### src/rtl/fetch_pkg.sv
// Shared definitions for the instruction fetch front-end: AXI read constants and FSM encoding.
package fetch_pkg;

    localparam logic [1:0] BURST_FIXED = 2'b00;
    localparam logic [2:0] SIZE_WORD   = 3'd2;
    localparam logic [7:0] LEN_SINGLE  = 8'd0;
    localparam logic [1:0] RESP_OKAY   = 2'b00;

    typedef enum logic [1:0] {
        ST_IDLE = 2'd0,
        ST_ADDR = 2'd1,
        ST_DATA = 2'd2
    } fetch_state_t;

endpackage

### src/rtl/fetch_unit_if.sv
// AXI-style single-beat read channel between the fetch unit and instruction memory.
interface fetch_unit_if #(
    parameter int unsigned WIDTH = 32
);
    logic             arvalid;
    logic [WIDTH-1:0] araddr;
    logic [1:0]       arburst;
    logic [2:0]       arsize;
    logic [7:0]       arlen;
    logic             arready;
    logic             rvalid;
    logic [WIDTH-1:0] rdata;
    logic             rlast;
    logic [1:0]       rresp;
    logic             rready;

    modport master (
        output arvalid, araddr, arburst, arsize, arlen, rready,
        input  arready, rvalid, rdata, rlast, rresp
    );

    modport slave (
        input  arvalid, araddr, arburst, arsize, arlen, rready,
        output arready, rvalid, rdata, rlast, rresp
    );
endinterface

### src/rtl/inst_fifo.sv
// Registered instruction buffer with flush; flush takes priority over push and pop.
module inst_fifo #(
    parameter int unsigned WIDTH = 65,
    parameter int unsigned DEPTH = 4
) (
    input  logic                     clk,
    input  logic                     rst_n,
    input  logic                     push,
    input  logic [WIDTH-1:0]         push_data,
    input  logic                     pop,
    input  logic                     flush,
    output logic [$clog2(DEPTH):0]   count,
    output logic                     head_valid,
    output logic [WIDTH-1:0]         head_data
);
    localparam int unsigned PTR_W = $clog2(DEPTH);
    localparam int unsigned CNT_W = PTR_W + 1;

    logic [WIDTH-1:0] mem_q [DEPTH];
    logic [WIDTH-1:0] mem_d [DEPTH];
    logic [PTR_W-1:0] wr_ptr_q, wr_ptr_d;
    logic [PTR_W-1:0] rd_ptr_q, rd_ptr_d;
    logic [CNT_W-1:0] cnt_q, cnt_d;
    logic             do_pop;

    assign do_pop = pop && (cnt_q != '0);

    always_comb begin
        mem_d    = mem_q;
        wr_ptr_d = wr_ptr_q;
        rd_ptr_d = rd_ptr_q;
        cnt_d    = cnt_q;
        if (flush) begin
            wr_ptr_d = '0;
            rd_ptr_d = '0;
            cnt_d    = '0;
        end else begin
            if (push) begin
                mem_d[wr_ptr_q] = push_data;
                wr_ptr_d        = wr_ptr_q + PTR_W'(1);
            end
            if (do_pop) begin
                rd_ptr_d = rd_ptr_q + PTR_W'(1);
            end
            if (push && !do_pop) begin
                cnt_d = cnt_q + CNT_W'(1);
            end else if (!push && do_pop) begin
                cnt_d = cnt_q - CNT_W'(1);
            end
        end
    end

    // Storage is reset so the head fields read zero out of reset.
    always_ff @(posedge clk or negedge rst_n) begin
        if (!rst_n) begin
            for (int i = 0; i < int'(DEPTH); i++) begin
                mem_q[i] <= '0;
            end
            wr_ptr_q <= '0;
            rd_ptr_q <= '0;
            cnt_q    <= '0;
        end else begin
            mem_q    <= mem_d;
            wr_ptr_q <= wr_ptr_d;
            rd_ptr_q <= rd_ptr_d;
            cnt_q    <= cnt_d;
        end
    end

    assign count      = cnt_q;
    assign head_valid = (cnt_q != '0);
    assign head_data  = mem_q[rd_ptr_q];

endmodule

### src/rtl/fetch_unit.sv
// Instruction fetch front-end: PC, single-outstanding AXI read master and decode-facing buffer.
module fetch_unit
    import fetch_pkg::*;
#(
    parameter int unsigned      WIDTH     = 32,
    parameter int unsigned      BUF_DEPTH = 4,
    parameter logic [WIDTH-1:0] RESET_PC  = '0
) (
    input  logic             clk,
    input  logic             rst_n,
    fetch_unit_if.master     axi,
    input  logic             redirect_valid,
    input  logic [WIDTH-1:0] redirect_pc,
    output logic             inst_valid,
    output logic [WIDTH-1:0] inst_data,
    output logic [WIDTH-1:0] inst_pc,
    output logic             inst_err,
    input  logic             inst_ready
);
    localparam int unsigned ENTRY_W = 2 * WIDTH + 1;
    localparam int unsigned CNT_W   = $clog2(BUF_DEPTH) + 1;

    fetch_state_t     state_q, state_d;
    logic [WIDTH-1:0] pc_q, pc_d;
    logic [WIDTH-1:0] req_pc_q, req_pc_d;
    logic [WIDTH-1:0] araddr_q, araddr_d;
    logic             drop_q, drop_d;
    logic             arvalid_q, arvalid_d;
    logic             rready_q, rready_d;
    logic             ar_hs, r_hs, push;
    logic [CNT_W-1:0] fifo_count;
    logic [ENTRY_W-1:0] head_data;

    assign ar_hs = arvalid_q && axi.arready;
    assign r_hs  = rready_q && axi.rvalid;

    always_ff @(posedge clk or negedge rst_n) begin
        if (!rst_n) begin
            state_q <= ST_IDLE;
        end else begin
            state_q <= state_d;
        end
    end

    // A redirect seen in IDLE holds off issue for one cycle so the new PC is used.
    always_comb begin
        state_d = state_q;
        case (state_q)
            ST_IDLE: if (!redirect_valid && (fifo_count < CNT_W'(BUF_DEPTH))) state_d = ST_ADDR;
            ST_ADDR: if (ar_hs) state_d = ST_DATA;
            ST_DATA: if (r_hs)  state_d = ST_IDLE;
            default: state_d = ST_IDLE;
        endcase
    end

    always_comb begin
        arvalid_d = (state_d == ST_ADDR);
        rready_d  = (state_d == ST_DATA);
        araddr_d  = araddr_q;
        req_pc_d  = req_pc_q;
        if ((state_q == ST_IDLE) && (state_d == ST_ADDR)) begin
            araddr_d = WIDTH'(pc_q >> 2);
            req_pc_d = pc_q;
        end
    end

    // A beat completing on the redirect edge is flushed anyway, so it does not arm drop.
    always_comb begin
        pc_d   = pc_q;
        drop_d = drop_q;
        push   = 1'b0;
        if (r_hs) begin
            if (drop_q) begin
                drop_d = 1'b0;
            end else begin
                push = 1'b1;
                pc_d = req_pc_q + WIDTH'(4);
            end
        end
        if (redirect_valid) begin
            pc_d = redirect_pc;
            if ((state_q == ST_ADDR) || ((state_q == ST_DATA) && !r_hs)) begin
                drop_d = 1'b1;
            end
        end
    end

    always_ff @(posedge clk or negedge rst_n) begin
        if (!rst_n) begin
            pc_q      <= RESET_PC;
            req_pc_q  <= '0;
            araddr_q  <= '0;
            drop_q    <= 1'b0;
            arvalid_q <= 1'b0;
            rready_q  <= 1'b0;
        end else begin
            pc_q      <= pc_d;
            req_pc_q  <= req_pc_d;
            araddr_q  <= araddr_d;
            drop_q    <= drop_d;
            arvalid_q <= arvalid_d;
            rready_q  <= rready_d;
        end
    end

    inst_fifo #(
        .WIDTH (ENTRY_W),
        .DEPTH (BUF_DEPTH)
    ) u_inst_fifo (
        .clk        (clk),
        .rst_n      (rst_n),
        .push       (push),
        .push_data  ({axi.rresp != RESP_OKAY, req_pc_q, axi.rdata}),
        .pop        (inst_ready),
        .flush      (redirect_valid),
        .count      (fifo_count),
        .head_valid (inst_valid),
        .head_data  (head_data)
    );

    assign inst_data = head_data[WIDTH-1:0];
    assign inst_pc   = head_data[2*WIDTH-1:WIDTH];
    assign inst_err  = head_data[2*WIDTH];

    assign axi.arvalid = arvalid_q;
    assign axi.araddr  = araddr_q;
    assign axi.arburst = BURST_FIXED;
    assign axi.arsize  = SIZE_WORD;
    assign axi.arlen   = LEN_SINGLE;
    assign axi.rready  = rready_q;

endmodule

### src/flat_wrapper.sv
// flat-port wrapper written by rule: the top's interface ports become plain ports
module fetch_unit_flat import fetch_pkg::*;
#(
    parameter int unsigned      WIDTH     = 32,
    parameter int unsigned      BUF_DEPTH = 4,
    parameter logic [WIDTH-1:0] RESET_PC  = '0
)
  (clk, rst_n, redirect_valid, redirect_pc, inst_valid, inst_data, inst_pc, inst_err, inst_ready, axi_arvalid, axi_araddr, axi_arburst, axi_arsize, axi_arlen, axi_rready, axi_arready, axi_rvalid, axi_rdata, axi_rlast, axi_rresp);
  fetch_unit_if #(.WIDTH(WIDTH)) axi_i ();
  input  logic clk;
  input  logic rst_n;
  input  logic redirect_valid;
  input  logic [WIDTH-1:0] redirect_pc;
  output logic inst_valid;
  output logic [WIDTH-1:0] inst_data;
  output logic [WIDTH-1:0] inst_pc;
  output logic inst_err;
  input  logic inst_ready;
  output wire logic [$bits(axi_i.arvalid)-1:0] axi_arvalid;
  output wire logic [$bits(axi_i.araddr)-1:0] axi_araddr;
  output wire logic [$bits(axi_i.arburst)-1:0] axi_arburst;
  output wire logic [$bits(axi_i.arsize)-1:0] axi_arsize;
  output wire logic [$bits(axi_i.arlen)-1:0] axi_arlen;
  output wire logic [$bits(axi_i.rready)-1:0] axi_rready;
  input wire logic [$bits(axi_i.arready)-1:0] axi_arready;
  input wire logic [$bits(axi_i.rvalid)-1:0] axi_rvalid;
  input wire logic [$bits(axi_i.rdata)-1:0] axi_rdata;
  input wire logic [$bits(axi_i.rlast)-1:0] axi_rlast;
  input wire logic [$bits(axi_i.rresp)-1:0] axi_rresp;
  assign axi_arvalid = axi_i.arvalid;
  assign axi_araddr = axi_i.araddr;
  assign axi_arburst = axi_i.arburst;
  assign axi_arsize = axi_i.arsize;
  assign axi_arlen = axi_i.arlen;
  assign axi_rready = axi_i.rready;
  assign axi_i.arready = axi_arready;
  assign axi_i.rvalid = axi_rvalid;
  assign axi_i.rdata = axi_rdata;
  assign axi_i.rlast = axi_rlast;
  assign axi_i.rresp = axi_rresp;
  fetch_unit #(.WIDTH(WIDTH), .BUF_DEPTH(BUF_DEPTH), .RESET_PC(RESET_PC)) u_core (.clk(clk), .rst_n(rst_n), .axi(axi_i), .redirect_valid(redirect_valid), .redirect_pc(redirect_pc), .inst_valid(inst_valid), .inst_data(inst_data), .inst_pc(inst_pc), .inst_err(inst_err), .inst_ready(inst_ready));
endmodule
### config.mk
export PLATFORM = ihp-sg13g2
export DESIGN_NAME = fetch_unit_flat
export DESIGN_NICKNAME = d
export VERILOG_FILES = /design/src/rtl/fetch_pkg.sv /design/src/rtl/fetch_unit_if.sv /design/src/rtl/inst_fifo.sv /design/src/rtl/fetch_unit.sv /design/src/flat_wrapper.sv
export SDC_FILE = /design/constraint.sdc
export NUM_CORES = 1
export LEC_CHECK = 0
export BUFFER_PORTS_ARGS = -buffer_cell sg13g2_buf_2
export CORE_UTILIZATION = 45
export DETAILED_ROUTE_END_ITERATION = 6
export HOLD_SLACK_MARGIN = 0.06
export PLACE_DENSITY = 0.66
export SLEW_MARGIN = 40
export SYNTH_ARGS = -nofsm -noshare
export SYNTH_HDL_FRONTEND = slang
export SYNTH_SLANG_ARGS = --single-unit
### constraint.sdc
create_clock -name clk -period 3.3 [get_ports clk]
set_input_delay 0.165 -clock clk [delete_from_list [all_inputs] [get_ports clk]]
set_output_delay 0.165 -clock clk [all_outputs]
set_load 0.02 [all_outputs]
==> metrics.txt, run 1 <==
run status=complete, no violations; CP max stage cell=buf_1; top-count cell post-synth=dfrbpq_1; nets@finish=1564; share of the synthesized area in the top cell type=57.0%; Filler cells=3205; Final Skew=0.00750 ns; sequential cell area=around 16000 sq um; Rows=66; Tot GR Track Use=8.52%; Worst-Skew Late Latency=around 0.32 ns; commonest cells in the netlist=334 x dfrbpq_1, 278 x mux2_1, 99 x buf_1; hold path depth=3; # Taps=0; area delta synth->final=16.6%; largest net degree at the start of global routing=9; Initial Util=between 40% and 50%; startpoint types=flip-flop; GRT Residual Overflow=0; clk slew on worst S/H paths=0.03 ns; multi-input combinational cell area=between 10000 and 15000 sq um; Power Dens Cells=between 300 and 400 nW/um^2; Max IR drop VDD=4.44 mV; post-CTS setup buffers=0; synthesized cell area=28700 sq um; WP data arrival=approximately 1.9 ns; initial antenna violation count=0; synth top area cells=dfrbpq_1 57%, mux2_1 18%, mux4_1 8.6%; max-fanout violation count=0; pins over their slew limit=0; Critical Path Most Common Cell=buf_1; Core ar.=62900 sq um; Main synth FF type=dfrbpq_1; fmax=0.486 GHz; antenna diode count=0; Die Wd=~290 microns; RSZ-0062 raised after global routing=false; initial DRC count=350; CP required=3.13 ns; Distinct cells, synth=33; Setup Crit Path Kind=reg2out; CTS tree=built; CTS Buf Count=51; setup tns final=0 ns; share of cells above drive strength 1=16.2%; RePlAce Congestion=roughly 0.5; max_cap viols=0; Max-slew headroom=between 70 and 80%; H-tree depth=3; final hold viol count=0; Yosys top cell by area=dfrbpq_1; antenna viol nets, final=0; leakage=2090 nW; worst min path class=in2reg; Yosys reg bits=about 330; Detailed Route WL=between 50000 and 60000 microns; Avg Inst Size Synth=24.4 sq um; critical path's top delay family=buffers and inverters; worst path bufs/invs=3; fin crit share=62.3%; Least-Margin Pin Slew=approximately 0.56 ns; Crit path depth=4; post_cts resized=0; drt first pass iters=4; vias in the first global route=11330; Avg WL per Cell=36.5 microns; critical path endpoint category=primary output; Ys Warns=1; final setup fails=0; PortBufs=169; register area share after synthesis=~57%; die area=approximately 83000 sq um; DP HPWL=40400 microns; cell count after synthesis=1175; Die Height=~290 microns; Remaining DRCs=0; crit-path cells=buf_1, buf_1, mux4_1, buf_2; cts hold-fix bufs=58; crit path time final=2.06 ns; reg2reg path depth=7; hold_ws=0.0846 ns; worst-path maximum fanout=8; first-pass GRT wire length=82700 microns; clk sink count=334; CTS root buffer=buf_8; IO Count=around 190; Vias per Instance=between 6 and 7; slowest cell delay on critical path=just over 0.4 ns; clock buffer depth=3; total number of vias=10077
==> flip-flops by register name (all words and copies together) (netlist names) <==
name / flops
u_core.u_inst_fifo.rd_ptr_q: 2
u_core.u_inst_fifo.wr_ptr_q: 2
u_core.u_inst_fifo.mem_q: 260
u_core.u_inst_fifo.count: 3
u_core.req_pc_q: 32
u_core.drop_q: 1
u_core.pc_q: 32
u_core.axi.rready: 1
u_core.state_q: 1
==> stage by stage <==
step | power [mW] | instance area [sq um] | cells | worst slack (ns) | util, %
after global routing | 13.1 | 33400 | 1496 | 1.11 | 53.2
final | 12.7 | 33400 | 1496 | 1.24 | 53.2
after global placement | 9.14 | 30100 | 1380 | 1.31 | 47.9
after detailed placement | 9.17 | 30100 | 1380 | 1.22 | 47.9
after floorplan | 8.39 | 28800 | 1188 | 2.04 | -
after CTS | 12.7 | 33400 | 1496 | 1.20 | 53.2
==> worst register-to-register path: stages (launching register included) <==
cell and delay, ns:
dfrbpq_1 0.26, nand3b_1 0.19, buf_1 0.20, nor4_2 0.32
buf_2 0.27, buf_2 0.17, buf_1 0.25, mux2_1 0.22
==> where the power goes <==
| group | total [mW] | internal [mW] | switching (mW) |
|---|---|---|---|
| Sequential | 6.71 | 6.40 | 0.312 |
| Clock | 3.50 | 2.30 | 1.20 |
| Combinational | 2.45 | 1.20 | 1.25 |
==> worst paths after layout <==
kind	from	end	slack (ns)
worst max-delay path	u_core.u_inst_fifo.rd_ptr_q[0]	inst_pc[29]	1.24
worst min-delay path	redirect_pc[26]	u_core.pc_q[26]	0.08
worst max register to register	u_core.axi.rready	u_core.u_inst_fifo.mem_q[150]	1.31
worst min register to register	u_core.pc_q[19]	u_core.req_pc_q[19]	0.28
max in group asynchronous	rst_n	u_core.u_inst_fifo.mem_q[101]	2.05
min in group asynchronous	rst_n	u_core.u_inst_fifo.mem_q[190]	0.28
==> cell usage in the layout, fill, tap and decap left out <==
cell type / n
mux2_1: 278
mux4_1: 65
inv_1: 26
or3_1: 1
nor2b_1: 24
nor3_1: 28
buf_8: 9
nand2b_1: 2
nor3_2: 1
and4_1: 3
and3_1: 3
xor2_1: 7
a21oi_1: 11
nand3_1: 26
nor4_1: 11
buf_2: 178
xnor2_1: 10
buf_1: 175
nand4_1: 24
tielo: 14
dlygate4sd3_1: 58
buf_4: 1
nor4_2: 4
dfrbpq_1: 334
buf_16: 48
or2_1: 3
and2_1: 2
o21ai_1: 52
nand2_1: 36
a21o_1: 5
or4_1: 7
tiehi: 1
inv_2: 1
nand3b_1: 6
a22oi_1: 22
nor2_1: 20
==> routing by layer <==
layer | track usage [%] | part of all wire [%] | up-vias | wire (microns)
Metal1 | - | - | 5171 | -
Metal2 | 19.8 | 51 | 4793 | 27800
Metal3 | 14.7 | 48 | 113 | 26200
Metal5 | 0 | 0 | - | 0
Metal4 | 0 | 1.0 | 0 | 559
==> area by class of cell <==
| class | count | share of cell area, % |
|---|---|---|
| flip-flops and latches | 334 | 48.9 |
| multi-input cells | 651 | 31.6 |
| repair buffers | 412 | 11.5 |
| clock buffers | 57 | 7.15 |
| inverters | 26 | 0.423 |
| tie cells | 15 | 0.326 |
| clock inverters | 1 | 0.0217 |
==> cell families (layout without fill, tap and decap cells) <==
logic type / after synthesis / in the layout / share of synthesized area [%]
AOI/OAI and AO/OA: 90 / 90 / 3.05
xor gates and xnor gates: 17 / 17 / 0.860
buffers and inverters: 188 / 496 / 6.03
DFF: 334 / 334 / 57.0
muxes: 343 / 343 / 26.2
other: 2 / 15 / 0.0506
and+or+nand+nor: 201 / 201 / 6.74
No activity file was read; power rests on OpenSTA's default activity.
==> run 2, diff against run 1 <==
clock period = 2.1 ns   (was 3.3 ns; I/O delays follow)
==> metrics.txt, run 2 (same netlist as run 1, synthesis figures left out) <==
run status=complete, no violations; Detailed Route WL=approximately 54000 microns; initial DRC count=303; GRT Residual Overflow=0; highest metal used=Metal4; final setup fails=0; DP HPWL=40100 microns; initial antenna violation count=0; sequential cell area=16400 sq um; nets@finish=1596; cts hold-fix bufs=between 60 and 70; share of cells above drive strength 1=approximately 17%; Core ar.=62900 sq um; Max IR drop VDD=between 6 and 7 mV; commonest cells after routing, fill and taps aside=334 x dfrbpq_1, 278 x mux2_1, 188 x buf_2; CTS Buf Count=51; total number of vias=a little over 10000; CTS root buffer=buf_8; Max-slew headroom=80.3%; Final Skew=0.00949 ns; H-tree depth=3; setup tns final=0 ns; Initial Util=45.6%; CTS tree=built; fin crit share=a little over 80%; drt first pass iters=4; max_cap viols=0; commonest non-fill, non-tap cell in the layout=dfrbpq_1; clk sink count=334; multi-input combinational cell area=10600 sq um; Setup Crit Path Kind=reg2reg; post_cts resized=0; Die Wd=287 microns; hold_ws=0.0949 ns; Die Height=287 microns; startpoint types=flip-flop; RSZ-0062 raised after global routing=false; Metal2 wire length=27500 microns; Vias per Instance=6.60; Least-Margin Pin Slew=0.494 ns; Remaining DRCs=0; # Taps=0; Metal3 routed WL=26200 microns; first-pass GRT wire length=82800 microns; worst min path class=in2reg; Tot GR Track Use=8.49%; Avg WL per Cell=35.5 microns; area delta synth->final=17.9%; RePlAce Congestion=about 0.52; antenna viol nets, final=0; PortBufs=169; largest net degree at the start of global routing=9; pins over their slew limit=0; IO Count=about 190; Metal4 WL=600 microns; crit path time final=approximately 1.7 ns; leakage=slightly above 2000 nW; die area=82600 sq um; biggest regs=u_core.u_inst_fifo.mem_q: 260 flops, u_core.pc_q: 32 flops, u_core.req_pc_q: 32 flops; Worst-Skew Late Latency=between 0.3 and 0.4 ns; vias in the first global route=11496; clk slew on worst S/H paths=0.03 ns; post-CTS setup buffers=0; worst-path maximum fanout=8; total power=19.9 mW; max-fanout violation count=0; clock buffer depth=3; WP data arrival=1.91 ns; antenna diode count=0; fmax=about 0.58 GHz; Power Dens Cells=589 nW/um^2; Filler cells=around 3200; CP required=2.29 ns; critical path endpoint category=flip-flop; Top reg by flops=u_core.u_inst_fifo.mem_q; max FFs per register=260; Rows=66; final hold viol count=0
[run 2: changes by cell type in the layout (fill, tap and decap cells not counted)]
cell,delta
dlygate4sd3_1,+11
buf_2,+10
buf_1,+8
buf_4,+2
buf_8,+1
[run 2: per-stage QoR]
| step | utilization, % | std cells | setup WS, ns | instance area (sq um) |
|---|---|---|---|---|
| CTS | 53.8 | 1528 | 0.375 | 33800 |
| global route | 53.8 | 1528 | 0.219 | 33800 |
| finish | 53.8 | 1528 | 0.376 | 33800 |
| floorplan | - | 1188 | 0.836 | 28800 |
| detailed placement | 48.2 | 1401 | 0.379 | 30300 |
| global placement | 48.2 | 1401 | 0.437 | 30300 |
[run 2: power by group]
group / switching (mW) / internal, mW
sequential: 0.486 / 10.1
combinational: 1.96 / 1.91
clock: 1.89 / 3.62
[run 2: path summary, 6_finish.rpt]
check | start | to | slack [ns] | cells after the start
max in group asynchronous | rst_n | u_core.u_inst_fifo.mem_q[144] | 1.24 | 4
hold / removal | redirect_pc[22] | u_core.pc_q[22] | 0.09 | 4
min in group asynchronous | rst_n | u_core.u_inst_fifo.mem_q[47] | 0.11 | 1
setup / recovery | u_core.axi.rready | u_core.pc_q[18] | 0.38 | 8
setup reg to reg | u_core.axi.rready | u_core.pc_q[18] | 0.38 | 8
hold reg to reg | u_core.pc_q[17] | u_core.req_pc_q[17] | 0.28 | 2
[run 2: critical path: stages, from the launching register on]
cell and delay (ns):
dfrbpq_1 0.25, nand3b_1 0.32, buf_1 0.22, buf_1 0.16, buf_1 0.18, buf_1 0.17
nor3_1 0.11, nand3_1 0.11, nand3_1 0.07
[run 2: area by class of cell]
type / instances / area share (%)
Inverter: 26 / 0.419
Multi-Input combinational cell: 651 / 31.3
Clock buffer: 57 / 7.07
Clock inverter: 1 / 0.0215
Sequential cell: 334 / 48.4
Timing Repair Buffer: 444 / 12.5
Tie cell: 15 / 0.322
[run 2: metal layers]
layer | GRT usage (%) | up-vias
Metal5 | 0 | -
Metal4 | 0.0987 | 0
Metal3 | 14.8 | 79
Metal2 | 19.4 | 4785
Metal1 | - | 5223
==> run 3, diff against run 2 <==
ABC_AREA = 1   (was default)
PLACE_DENSITY = 0.69   (was 0.66)
clock period = 1.4 ns   (was 2.1 ns; I/O delays follow)
==> metrics.txt, run 3 <==
worst path bufs/invs=2; max-fanout violation count=0; Initial Util=46.1%; total power=33.7 mW; Avg WL per Cell=28.1 microns; clk sink count=334; Ys Warns=1; largest net degree at the start of global routing=9; commonest cells after routing, fill and taps aside=421 x a21oi_1, 329 x dfrbpq_1, 297 x nor2_1; Cell Count, Final, Fillers Out=2168; synth top area cells=dfrbpq_1 60%, a21oi_1 14%, nor2_1 8.0%; antenna diode count=0; CTS root buffer=buf_8; Detailed Route WL=60900 microns; # Taps=0; critical path endpoint category=flip-flop; area delta synth->final=28.5%; final worst slack=-0.846 ns; share of cells above drive strength 1=between 10% and 20%; clock share of power=between 20% and 30%; Least-Margin Pin Slew=~0.5 ns; vias in the first global route=13982; hold_sp=redirect_valid; initial antenna violation count=0; commonest non-fill, non-tap cell in the layout=a21oi_1; startpoint types=flip-flop; failing checks=negative setup slack; RePlAce Congestion=roughly 0.53; Final Skew=0.0142 ns; RSZ-0062 raised after global routing=true; PortBufs=169; register area share after synthesis=59.6%; Reg-to-Reg End=u_core.pc_q[31]; slowest cell delay on critical path=0.21 ns; Rows=64; R2R Path Start=u_core.req_pc_q[3]; share of the synthesized area in the top cell type=59.6%; pins over their slew limit=0; Die Wd=282 microns; die area=around 79000 sq um; Top reg by flops=u_core.u_inst_fifo.mem_q; fmax=approximately 0.45 GHz; reg-to-reg setup timing slack=-0.85 ns; Avg Inst Size Synth=16.4 sq um; reg2reg path depth=18; Metal2 usage=23.8%; Max IR drop VDD=13.8 mV; critical path startpoint=u_core.req_pc_q[3]; CP max stage cell=nand4_1; Distinct cells, synth=27; Pint=25.1 mW; CTS tree=built; cell count after synthesis=1677; critical path's top delay family=simple AND/OR/NAND/NOR gates; fin util=roughly 59%; Yosys top cell by area=dfrbpq_1; initial DRC count=602; routing layer with the top usage in global route=Metal2; Yosys reg bits=334; hold_ws=0.0879 ns; Remaining DRCs=0; run status=finished, violations left; nets@finish=2236; antenna viol nets, final=0; DP HPWL=~45000 microns; Main synth FF type=dfrbpq_1; max FFs per register=260; final hold viol count=0; CP required=1.60 ns; total number of vias=13363; first-pass GRT wire length=95100 microns; sequential share of power=52.1%; Vias per Instance=6.16; Metal3 Usage GRT=between 15 and 20%; commonest cells in the netlist=423 x a21oi_1, 334 x dfrbpq_1, 303 x nor2_1; dpl cells=2024; Die Height=282 microns; WP data arrival=2.45 ns; crit path time final=2.25 ns; biggest regs=u_core.u_inst_fifo.mem_q: 260 flops, u_core.pc_q: 32 flops, u_core.req_pc_q: 32 flops; clk slew on worst S/H paths=0.03 ns; switching pwr=8.66 mW; crit-path cells=nand2_2, nor3_2, nand4_1, buf_2, nor3_2, nand4_1, nor3_2, nand4_1, nor3_2, nand3_1, nor3_2, nand3_1, buf_4, nor3_2, nand2_2, nand2_2, nand3_1, nand2_1; GRT Residual Overflow=0; H-tree depth=3; CTS Buf Count=51; Worst-Skew Late Latency=~0.32 ns; global routing usage on Metal4=less than 1%; top-count cell post-synth=a21oi_1; Setup Crit Path Kind=reg2reg; setup tns final=-9.02 ns; IO Count=approximately 190; worst min path class=in2reg; end of the critical path=u_core.pc_q[31]; leakage=1790 nW; Core ar.=59600 sq um; fin crit share=160%; drt first pass iters=5; clock buffer depth=3; Critical Path Most Common Cell=nor3_2; Filler cells=3078; switching share of total power=25.7%; Max-slew headroom=between 80% and 90%; Crit path depth=18; Tot GR Track Use=about a tenth; final setup fails=17; worst-path maximum fanout=3; Combinational Power Share=23.4%; synthesized cell area=27400 sq um; Power Dens Cells=957 nW/um^2; max_cap viols=0
run 3: changes by cell type after synthesis, moves of 20 or more:
cell     before  now
nand2_1      36  169
a21oi_1      11  423
a22oi_1      22   95
buf_1        99  166
nor2b_1      24    2
buf_2        33    1
inv_1        26   83
nor3_1       28    3
mux4_1       65    0
mux2_1      278    4
nor2_1       20  303
nand4_1      24    4
run 3: tightest hold or removal path, cell delays in order:
cell	delay, ns
buf_2	0.10
nor2_2	0.09
nand2_2	0.06
o21ai_1	0.04
run 3: final cells by class:
cell class	count	area, sq um	area share (%)
tie	15	109	0.309
sequential	334	16400	46.4
clock buffer	57	2390	6.78
multi-input combinational	1088	9430	26.8
clock inverter	1	7.26	0.0206
inverter	86	497	1.41
timing repair buffer	587	6440	18.3
run 3: metal layers:
metal	wire, microns	share of wire [%]
Metal3	28000	46
Metal5	0	0
Metal2	31600	52
Metal4	1380	2.3
run 3: power groups by stage:
stage	sequential, mW	clock, mW	combinational, mW
floorplan	17.4	0	4.44
detailed placement	17.6	0	7.59
global placement	17.6	0	7.40
CTS	17.6	8.34	7.84
finish	17.6	8.26	7.91
global route	17.7	8.70	8.77
run 3: timing repair:
action | in CTS | in global routing
endpoints found under the hold margin | 167 | 0
hold buffers | 69 | 0
gates resized for setup | 51 | 49
endpoints found under the setup margin | 137 | 322
setup buffers | 9 | 12
gates cloned | 0 | 0
pin swaps | 3 | 16
run 3: cell families (layout without fill, tap and decap cells):
logic type / after synthesis / in the layout / share of synthesized area, %
multiplexers: 4 / 4 / 0.265
AND/OR/NAND/NOR: 517 / 517 / 14.2
buffers and inverters: 253 / 731 / 6.15
other: 2 / 15 / 0.0529
XOR/XNOR: 14 / 14 / 0.741
AO/OA/AOI/OAI: 553 / 553 / 18.9
flip-flops: 334 / 334 / 59.6
run 3: through the flow:
| step | worst slack (ns) | cell area (sq um) |
|---|---|---|
| 2_1_floorplan | -0.985 | 27500 |
| 4_1_cts | -0.808 | 35000 |
| 3_3_place_gp | -0.775 | 31200 |
| 5_1_grt | -1.03 | 35200 |
| 6_report | -0.846 | 35200 |
| 3_5_place_dp | -0.845 | 31200 |
run 3: how the worst min path moves through the flow:
| stage | to | slack [ns] | cells past startpoint |
|---|---|---|---|
| 6_report | u_core.u_inst_fifo.wr_ptr_q[0] | 0.09 | 4 |
| 5_1_grt | u_core.u_inst_fifo.wr_ptr_q[0] | 0.09 | 4 |
| 4_1_cts | u_core.axi.rready | 0.08 | 5 |
| 3_5_place_dp | u_core.pc_q[4] | 0.28 | 3 |
| 3_3_place_gp | u_core.pc_q[4] | 0.27 | 3 |
| 2_1_floorplan | u_core.axi.rready | 0.17 | 0 |
